## src/rtl/imem_loader_pkg.sv

```systemverilog
// Shared definitions for the serial instruction-memory loader: FSM states,
// the default frame start byte and the frame layout constants.
package imem_loader_pkg;

  typedef enum logic [2:0] {
    StIdle,
    StLenLo,
    StLenHi,
    StData,
    StWrite,
    StCsum,
    StDone,
    StError
  } loader_state_e;

  localparam logic [7:0] MagicDefault = 8'hA5;

  // Byte positions within a frame header; data starts right after the length.
  localparam int unsigned PosMagic     = 0;
  localparam int unsigned PosLenLo     = 1;
  localparam int unsigned PosLenHi     = 2;
  localparam int unsigned PosData      = 3;
  localparam int unsigned BytesPerWord = 4;

  function automatic logic [31:0] word_byte_addr(input logic [15:0] idx);
    return {14'd0, idx, 2'b00};
  endfunction

endpackage

```

## src/rtl/loader_word_assembler.sv

```systemverilog
// Collects data bytes little-endian into a 32-bit word, counts bytes within the
// word and keeps the running XOR checksum of every data byte in the frame.
module loader_word_assembler
  import imem_loader_pkg::*;
(
  input  logic        clk,
  input  logic        rst,
  input  logic        clear,
  input  logic        shift_en,
  input  logic [7:0]  byte_in,
  output logic [31:0] word_next,
  output logic        last_byte,
  output logic [7:0]  csum
);

  logic [31:0] word_q;
  logic [1:0]  cnt_q;
  logic [7:0]  csum_q;

  // Shifting in from the top leaves the first byte in [7:0] after four shifts.
  assign word_next = {byte_in, word_q[31:8]};
  assign last_byte = (cnt_q == 2'(BytesPerWord - 1));
  assign csum      = csum_q;

  always_ff @(posedge clk) begin
    if (rst || clear) begin
      word_q <= '0;
      cnt_q  <= '0;
      csum_q <= '0;
    end else if (shift_en) begin
      word_q <= word_next;
      cnt_q  <= cnt_q + 2'd1;
      csum_q <= csum_q ^ byte_in;
    end
  end

endmodule

```

## src/rtl/imem_loader.sv

```systemverilog
// Receives a framed program image over a byte stream, writes it word by word
// into instruction memory and holds the core in reset until a good load.
module imem_loader
  import imem_loader_pkg::*;
#(
  parameter int unsigned MAX_WORDS = 64,
  parameter logic [7:0]  MAGIC     = MagicDefault
) (
  input  logic        clk,
  input  logic        rst,
  input  logic [7:0]  rx_data,
  input  logic        rx_valid,
  output logic        rx_ready,
  output logic        imem_we,
  output logic [31:0] imem_addr,
  output logic [31:0] imem_wdata,
  output logic        core_rst,
  output logic        load_done,
  output logic        load_err
);

  localparam int unsigned IdxW = (MAX_WORDS > 1) ? $clog2(MAX_WORDS) : 1;

  loader_state_e   state_q;
  logic [7:0]      len_lo_q;
  logic [15:0]     len_q;
  logic [IdxW-1:0] idx_q;

  logic            accept;
  logic            start;
  logic            data_byte;
  logic            last_byte;
  logic            idx_last;
  logic [15:0]     len_rx;
  logic [31:0]     word_next;
  logic [7:0]      csum;

  // Only WRITE stalls the stream, so a byte offered then simply waits a cycle.
  assign rx_ready  = (state_q != StWrite);
  assign accept    = rx_valid & rx_ready;
  assign start     = accept && (rx_data == MAGIC) &&
                     (state_q inside {StIdle, StDone, StError});
  assign data_byte = accept && (state_q == StData);
  assign len_rx    = {rx_data, len_lo_q};
  assign idx_last  = ((16'(idx_q) + 16'd1) == len_q);

  loader_word_assembler u_word_assembler (
    .clk       (clk),
    .rst       (rst),
    .clear     (start),
    .shift_en  (data_byte),
    .byte_in   (rx_data),
    .word_next (word_next),
    .last_byte (last_byte),
    .csum      (csum)
  );

  always_ff @(posedge clk) begin
    if (rst) begin
      state_q    <= StIdle;
      len_lo_q   <= '0;
      len_q      <= '0;
      idx_q      <= '0;
      imem_we    <= 1'b0;
      imem_addr  <= '0;
      imem_wdata <= '0;
      core_rst   <= 1'b1;
      load_done  <= 1'b0;
      load_err   <= 1'b0;
    end else begin
      imem_we <= 1'b0;
      unique case (state_q)
        StIdle, StDone, StError: begin
          if (start) begin
            state_q   <= StLenLo;
            core_rst  <= 1'b1;
            load_done <= 1'b0;
            load_err  <= 1'b0;
            idx_q     <= '0;
          end
        end
        StLenLo: begin
          if (accept) begin
            len_lo_q <= rx_data;
            state_q  <= StLenHi;
          end
        end
        StLenHi: begin
          if (accept) begin
            len_q <= len_rx;
            if (32'(len_rx) > MAX_WORDS) begin
              state_q  <= StError;
              load_err <= 1'b1;
            end else if (len_rx == 16'd0) begin
              state_q <= StCsum;
            end else begin
              state_q <= StData;
            end
          end
        end
        StData: begin
          if (data_byte && last_byte) begin
            state_q    <= StWrite;
            imem_we    <= 1'b1;
            imem_wdata <= word_next;
            imem_addr  <= word_byte_addr(16'(idx_q));
          end
        end
        StWrite: begin
          // Index stays on the last word so it never reaches MAX_WORDS.
          if (idx_last) begin
            state_q <= StCsum;
          end else begin
            state_q <= StData;
            idx_q   <= idx_q + IdxW'(1);
          end
        end
        StCsum: begin
          if (accept) begin
            if (rx_data == csum) begin
              state_q   <= StDone;
              core_rst  <= 1'b0;
              load_done <= 1'b1;
            end else begin
              state_q  <= StError;
              load_err <= 1'b1;
            end
          end
        end
        default: state_q <= StIdle;
      endcase
    end
  end

endmodule

```

## config.mk

```make
export PLATFORM = asap7
export DESIGN_NAME = imem_loader
export DESIGN_NICKNAME = d
export VERILOG_FILES = /design/src/rtl/imem_loader_pkg.sv /design/src/rtl/loader_word_assembler.sv /design/src/rtl/imem_loader.sv
export SDC_FILE = /design/constraint.sdc
export NUM_CORES = 1
export LEC_CHECK = 0
export ABC_AREA = 0
export BUFFER_PORTS_ARGS = -buffer_cell BUFx2_ASAP7_75t_R
export CORE_UTILIZATION = 40
export CORNER = TC
export CTS_CLUSTER_SIZE = 8
export DETAILED_ROUTE_END_ITERATION = 10
export HOLD_SLACK_MARGIN = 3.0
export PLACE_DENSITY_LB_ADDON = 0.12
export SYNTH_ARGS = -nofsm -noshare
export SYNTH_HDL_FRONTEND = slang
export SYNTH_SLANG_ARGS = --single-unit
```

## constraint.sdc

```tcl
# times in ps, capacitances in fF
create_clock -name clk -period 510 [get_ports clk]
set_input_delay 102 -clock clk [delete_from_list [all_inputs] [get_ports clk]]
set_output_delay 102 -clock clk [all_outputs]
set_load 0.5 [all_outputs]
```

# == Word level (Yosys, flattened, before mapping) ==
# Index checks and enable logic that the tools add are counted.
# Widths: inputs -> output; s select.
# totals
ff_bits,117
in_bits,11
# classes
reduce_logical,20
mux,27
n_lt_le_gt_ge,1
n_eq_ne,21
add_sub_neg,3
bitwise_logic,3
# op_table
op,count
$mux 3,8
$pmux 3 s6,1
$eq 7x16->1,1
$gt 16x7->1 const B,1
$logic_not 16->1,1
$ne 2x2->1 const B,7
$eq 3x3->1 const B,4
$mux 1,12
$mux 6,2
$pmux 6 s2,1
$eq 8x8->1,1
$eq 8x8->1 const B,1
$xor 8x8->8,1
$add 6x1->7 const B,1
$add 6x1->6 const B,1
$eq 3x2->1 const B,2
$reduce_and 2->1,3
$reduce_and 6->1,1
$reduce_bool 3->1,2
$reduce_and 5->1,1
$logic_and 1x1->1,4
$ne 2x1->1 const B,2
$pmux 1 s2,2
$reduce_and 4->1,1
13 further kinds,14

# == Depth between registers and ports, before layout ==
# Gate-level depths: netlist of the first run.
# logic_depth
word_depth,6
ltp_mapped,8
ltp_nobuf,6

# == Modules after synthesis ==
# From an unflattened synthesis of the first run, not the netlist that was laid out.
# unflattened
hier_cells,602
hier_area_um2,76.312
# by_module_without_submodules
mod,seq_area_each_um2,cells_per_inst,instances,area_per_inst_um2
imem_loader,21.870,439,1,55.083
loader_word_assembler,9.914,163,1,21.228

# == Least setup slack after synthesis of the first run ==
# No wires, ideal clock.
# synth_timing
path_kind,in2reg
start,input rx_data[1]
end,register u_word_assembler.word_q[28]
stages,8
path_slack_ps,145.3
t_required_ps,503.2
t_arrival_ps,358.0
path_cell_list,BUFx3 > OR4x1 > OR3x1 > OA21x2 > AO21x2 > OA31x2 > BUFx6f > OA211x2
# synth_via
elab_chain_cells,4
# synth_rtl
element,line_no,text
"start, declared",imem_loader.sv:11,"input logic [7:0] rx_data,"
$eq 8x8->1,imem_loader.sv:41,assign start = accept && (rx_data == MAGIC) &&
$logic_and 1x1->1 (2 in series),imem_loader.sv:41,
$logic_or 1x1->1,loader_word_assembler.sv:26,if (rst || clear) begin
"end signal, assigned",loader_word_assembler.sv:31,word_q <= word_next;
"end, declared",loader_word_assembler.sv:16,logic [31:0] word_q;
# Every way passes these cells.
# A chain may end at the register's enable or synchronous reset.

# == Worst setup path after layout of the first run ==
# layout_timing
start,register state_q[1]
end,output rx_ready
# layout_via
elab_chain_cells,1
# layout_rtl
element,line_no,text
"start, declared",imem_loader.sv:24,loader_state_e state_q;
"start signal, assigned",imem_loader.sv:60,state_q <= StIdle;
"start signal, assigned",imem_loader.sv:75,state_q <= StLenLo;
"start signal, assigned",imem_loader.sv:85,state_q <= StLenHi;
$ne 3x3->1,imem_loader.sv:39,assign rx_ready = (state_q != StWrite);
"end, declared",imem_loader.sv:13,"output logic rx_ready,"
# Every way passes these cells.

==> results of run 1 <==
## Yosys cell counts
cell | instances | area share
AOI22x1 | 1 | 0.0020
TIELOx1 | 1 | 0.00059
BUFx4f | 1 | 0.0016
AND5x1 | 2 | 0.0031
AO21x1 | 14 | 0.016
INVx1 | 80 | 0.047
OR4x1 | 5 | 0.0069
OR5x1 | 2 | 0.0031
DFFHQNx1 | 109 | 0.43
OA21x2 | 17 | 0.023
BUFx6f | 5 | 0.0098
OAI22x1 | 1 | 0.0020
AND3x1 | 18 | 0.021
XNOR2x2 | 9 | 0.019
AOI221x1 | 1 | 0.0027
AO22x1 | 1 | 0.0018
AOI211x1 | 3 | 0.0071
OA211x2 | 89 | 0.14
AO33x2 | 1 | 0.0020
NAND3x1 | 1 | 0.0022
OA22x2 | 1 | 0.0020
AO32x1 | 2 | 0.0031
OR3x1 | 7 | 0.0082
AND4x1 | 7 | 0.0096
BUFx2 | 59 | 0.058
OR2x2 | 21 | 0.025
AO221x1 | 2 | 0.0039
AND2x2 | 5 | 0.0059
NOR2x1 | 8 | 0.0094
BUFx3 | 2 | 0.0024
AO21x2 | 1 | 0.0014
OAI21x1 | 3 | 0.0047
XOR2x2 | 8 | 0.017
OA222x2 | 1 | 0.0024
NAND2x1 | 73 | 0.086
NOR3x1 | 1 | 0.0022
AOI21x1 | 9 | 0.014
OA31x2 | 2 | 0.0059
## per-layer routing
layer,track usage,vias up,part of all wire
M6,0,0,0
M2,0.181,2665,0.46
M3,0.122,213,0.43
M4,0.0222,43,0.073
M5,0.0256,0,0.030
M7,0,-,0
M1,-,1925,-
## power by group through the flow
stage	Clock [mW]	Sequential, mW	Combinational [mW]
after floorplan	0	0.311	0.185
after global placement	0	0.323	0.178
after detailed placement	0	0.323	0.179
after CTS	0.155	0.311	0.179
after global routing	0.162	0.313	0.189
final	0.153	0.311	0.179
## sequential cells by signal, indices dropped and copies added, names as in the netlist
signal and cells:
idx_q 6, u_word_assembler.word_q 24, core_rst 1, u_word_assembler.cnt_q 2, imem_wdata 32, imem_we 1
load_err 1, load_done 1, u_word_assembler.csum 8, state_q 3, len_q 16, len_lo_q 8
imem_addr 6
## cells by family after synthesis
kind of cell	count (synthesis)
other cells	1
compound gates	149
xor+xnor	17
flops	109
simple gates	150
buf+inv	147
## layout make-up
| class | instances | area [µm²] | area share |
|---|---|---|---|
| multi-input cells | 316 | 33.7 | 0.425 |
| well taps | 100 | 2.92 | 0.0368 |
| clock buffers | 14 | 1.87 | 0.0235 |
| flip-flops and latches | 109 | 31.8 | 0.401 |
| repair buffers | 57 | 4.27 | 0.0539 |
| inverters | 80 | 3.50 | 0.0441 |
| tie cells | 26 | 1.14 | 0.0143 |
| clock inverters | 1 | 0.102 | 0.00129 |
## final timing paths
path | endpoint | slack, ps | depth (start not counted)
min reg2reg | load_done | 58 | 1
min | load_done | 58 | 1
max reg2reg | state_q[0] | 110 | 6
max | rx_ready | 103 | 4
## per-stage QoR
step | total power, mW | hold WS [ps] | cells
2_1_floorplan | 0.496 | 56.2 | 598
3_3_place_gp | 0.502 | 58.4 | 688
3_5_place_dp | 0.502 | 58.6 | 688
4_1_cts | 0.646 | 58.5 | 703
5_1_grt | 0.665 | 57.6 | 703
6_report | 0.643 | 57.8 | 703
## cell usage in the layout (no fill, tap or decap), drive strengths merged, types with 15 or more instances in the layout
cell	count
AND3	18
AO21	15
BUF	71
DFFHQN	109
INV	81
NAND2	73
OA21	17
OA211	89
OR2	21
TIELO	26
==> results.py, run 1 <==
metrics = {
    "setup_path": {
        "crit_chain": "NAND2x1, NOR2x1, INVx1, BUFx2",
        "path_class": "register to primary output",
        "cpMaxStageDelayCell": "DFFHQNx1",
        "critPathMaxFanout": 12,
        "cp-start-kind": "register",
        "startpoint": "state_q[1]",
        "crit_family": "flip-flops",
        "cpPeakStageDelay_ps": 91,
        "arrival_ps": 305,
        "critPathBufInv": 2,
        "reg2reg_from": "state_q[2]",
        "worst_ep_required_time_ps": 408,
        "cp-end-kind": "primary output",
    },
    "synth": {
        "synth_fa_ha_area_frac": 0,
        "yosys_warnings": 1,
        "synth_compound_area_frac": 0.234,
        "synth_comb_area_leader": "compound AO/OA/AOI/OAI gates",
        "synth_xor_area_frac": 0.0367,
        "ys_seq_area_frac": 0.427,
        "synth_area_per_cell_um2": 0.130,
        "ys_ff_latch": 109,
        "syn_area_um2": 74.4,
        "synth_cells": 573,
        "synthSimpleGateAreaFrac": 0.182,
        "synthDistinctLibCells": 38,
    },
    "cts": {
        "post-cts-setup-buffer-count": 0,
        "clk_latency_ps": 68,
        "path_clk_slew_ps": 32,
        "cts_tree": "built",
        "htree_levels": 3,
        "cts-root-buf": "BUFx4",
        "clockBufferDepth": 2,
        "clock-sinks": 109,
        "cts_made_buffers": 9,
        "cts_hold_buf": 0,
        "cts_resized": 0,
    },
    "placed_design": {
        "hpwl_um": 993,
        "port_buffers": 53,
        "pre_cts_ws_ps": 91.0,
        "placed_area_um2": 77.3,
        "place_congestion": 0.544,
    },
    "final_layout": {
        "syn_to_final_growth_pct": 6.63,
        "fill_cells": 948,
        "final_util": 0.432,
        "diodes": 0,
        "final_nets": 610,
        "design_area_um2": 79.3,
        "drive_above_1_share": 0.376,
    },
    "sta": {
        "relSlewSlack": 0.545,
        "clock_skew_ps": 5.59,
        "hold_violations": 0,
        "finalSetupViolCount": 0,
        "fin_crit_sh": 0.798,
        "max_freq_mhz": 2460,
        "worst_slew_pin_slew_ps": 145,
        "setup_tns_ps": 0,
        "layout_setup_ws_ps": 103,
        "period_needed_ps": 407,
        "rsz0062_at_grt": "no",
        "drv_slew": 0,
    },
    "run": {
        "drv_cap": 0,
    },
    "floorplan": {
        "core_area_um2": 184,
        "dieHeight_um": 15.6,
        "row_count": 50,
        "die_w_um": 15.6,
        "ioPinCount": 80,
        "die_area_um2": 244,
        "initial_core_util": 0.405,
    },
    "pwr": {
        "power.switching_mw": 0.200,
        "internal-power_mw": 0.443,
        "power.density_nw_per_um2": 8110,
        "p_seq_frac": 0.484,
        "p_clk_frac": 0.238,
        "p_comb_frac": 0.278,
        "leakagePower_nw": 75.7,
        "switching_share": 0.312,
        "peakVddDrop_v": 0.00234,
    },
    "route": {
        "drtIter0Drc": 194,
        "vias": 4846,
        "viasPerCell": 6.89,
        "m3WireLength_um": 614,
        "wirelength_m2_um": 654,
        "wl_per_cell_um": 2.01,
        "drt-total-wl_mm": 1.42,
        "dr.pass1.iters": 4,
        "final_antenna_net_count": 0,
        "drc": 0,
        "route.m4.wl_um": 103,
    },
    "grt": {
        "grt_max_degree": 71,
        "grt_pass1_vias": 4494,
        "grt_overflow": 0,
        "grt_pass1_wl_mm": 2.24,
        "track_usage": 0.0711,
    },
    "min_path": {
        "min_from": "load_done",
        "hp-class": "register to register",
    },
    "run_status": {
        "outcome": "completed",
    },
}
Power figures use the tool's default switching activity.
==> inputs of run 2 (changes only) <==
Clock period 510 ps to 410 ps, I/O delays scaled along.
==> results.py, run 2 (synthesis gave the netlist of run 1 again) <==
metrics = {
    "route": {
        "drtIter0Drc": 167,
        "drt-total-wl_mm": 1.45,
        "m3WireLength_um": 626,
        "wl_per_cell_um": 2.02,
        "drc": 0,
        "wirelength_m2_um": 666,
        "route.m4.wl_um": 109,
        "dr.pass1.iters": 4,
        "viasPerCell": 6.91,
        "vias": 4948,
        "final_antenna_net_count": 0,
    },
    "placed_design": {
        "dp_cells": 701,
        "place_congestion": 0.539,
        "placed_area_um2": 78.5,
        "pre_cts_ws_ps": 31.3,
        "hpwl_mm": 1.02,
        "port_buffers": 53,
    },
    "grt": {
        "grt_pass1_vias": 4573,
        "grt_pass1_wl_mm": 2.28,
        "track_usage": 0.0728,
        "grt_overflow": 0,
        "grt_max_degree": 71,
    },
    "min_path": {
        "holdPathEnd": "state_q[2]",
        "worstHoldPathCells": 2,
        "min_from": "rst",
        "hp-class": "input port to register",
    },
    "floorplan": {
        "die_area_um2": 244,
        "die_w_um": 15.6,
        "dieHeight_um": 15.6,
        "ioPinCount": 80,
        "row_count": 50,
        "initial_core_util": 0.405,
        "core_area_um2": 184,
    },
    "pwr": {
        "p_seq_frac": 0.473,
        "peakVddDrop_v": 0.00298,
        "total_power_mw": 0.801,
        "switching_share": 0.316,
        "p_comb_frac": 0.304,
        "internal-power_mw": 0.548,
        "power.switching_mw": 0.253,
        "p_clk_frac": 0.223,
        "leakagePower_nw": 77.0,
        "power.density_nw_per_um2": 9980,
    },
    "sta": {
        "relSlewSlack": 0.528,
        "drv_slew": 0,
        "finalSetupViolCount": 0,
        "hold_violations": 0,
        "setup_tns_ps": 0,
        "worst_slew_pin_slew_ps": 151,
        "fin_crit_sh": 0.933,
        "whs_ps": 46.1,
        "max_freq_mhz": 2610,
        "clock_skew_ps": 5.47,
        "rsz0062_at_grt": "no",
        "layout_setup_ws_ps": 27.5,
        "period_needed_ps": 382,
    },
    "final_layout": {
        "drive_above_1_share": 0.390,
        "final_common_cell": "DFFHQNx1",
        "syn_to_final_growth_pct": 7.92,
        "final_util": 0.437,
        "layout_common_cells": "DFFHQNx1 (109), OA211x2 (89), INVx1 (80), NAND2x1 (73), BUFx2 (55)",
        "final_nets": 623,
        "diodes": 0,
        "largestRegisters": "imem_wdata x32, u_word_assembler.word_q x24, len_q x16",
        "instances_no_fill": 716,
        "regMostFlops": "imem_wdata",
        "largest_reg_flops": 32,
        "fill_cells": 961,
        "design_area_um2": 80.2,
    },
    "cts": {
        "path_clk_slew_ps": 31,
        "clk_latency_ps": 68,
        "clockBufferDepth": 2,
        "htree_levels": 3,
        "cts-root-buf": "BUFx4",
        "cts_tree": "built",
        "cts_resized": 0,
        "clock-sinks": 109,
        "post-cts-setup-buffer-count": 0,
        "cts_made_buffers": 9,
        "cts_hold_buf": 0,
    },
    "setup_path": {
        "crit_chain": "BUFx3, NAND2x1, NOR2x1, INVx1, BUFx2",
        "crit_family": "buffers and inverters",
        "arrival_ps": 300,
        "path_class": "register to primary output",
        "r2r_slack_ps": 41,
        "cp-end-kind": "primary output",
        "critPathBufInv": 3,
        "r2r-end": "idx_q[3]",
        "r2r_cells": 6,
        "cpPeakStageDelay_ps": 69,
        "critPathMaxFanout": 10,
        "cp-start-kind": "register",
        "reg2reg_from": "idx_q[0]",
        "worst_ep_required_time_ps": 328,
        "cpMaxStageDelayCell": "DFFHQNx1",
    },
    "run": {
        "drv_cap": 0,
    },
    "run_status": {
        "outcome": "completed",
    },
}
-- run 2: changes by cell type in the layout (fill, tap and decap cells not counted) --
cell    change
BUFx3      +13
BUFx10      -1
BUFx2       +1
BUFx4f      -1
INVx3       +1
-- run 2: power groups by stage --
stage                     clock network [mW]  logic (mW)  registers (mW)
after floorplan                            0       0.231           0.386
after global placement                     0       0.241           0.393
after detailed placement                   0       0.242           0.393
after CTS                              0.182       0.243           0.379
after global routing                   0.190       0.257           0.381
final                                  0.178       0.243           0.379
-- run 2: cell type report --
class | instances | area [µm²] | share of cell area
clock buffer | 13 | 1.62 | 0.0202
timing repair buffer | 70 | 5.41 | 0.0674
inverter | 80 | 3.50 | 0.0436
clock inverter | 2 | 0.175 | 0.00218
tie | 26 | 1.14 | 0.0142
multi-input combinational | 316 | 33.7 | 0.420
tap | 100 | 2.92 | 0.0363
sequential | 109 | 31.8 | 0.396
-- run 2: how the worst max path moves through the flow --
| stage | from | to | depth (start not counted) |
|---|---|---|---|
| 2_1_floorplan | rx_data[1] | u_word_assembler.word_q[28] | 8 |
| 3_5_place_dp | rx_data[6] | u_word_assembler.word_q[19] | 7 |
| 5_1_grt | state_q[1] | rx_ready | 5 |
| 6_report | state_q[1] | rx_ready | 5 |
| 3_3_place_gp | rx_data[6] | u_word_assembler.word_q[9] | 7 |
| 4_1_cts | state_q[1] | rx_ready | 5 |
-- run 2: routing by layer --
metal / part of all wire / track usage
M2: 0.46 / 0.183
M3: 0.43 / 0.129
M4: 0.075 / 0.0206
M5: 0.032 / 0.0261
M6: 0 / 0
M7: 0 / 0
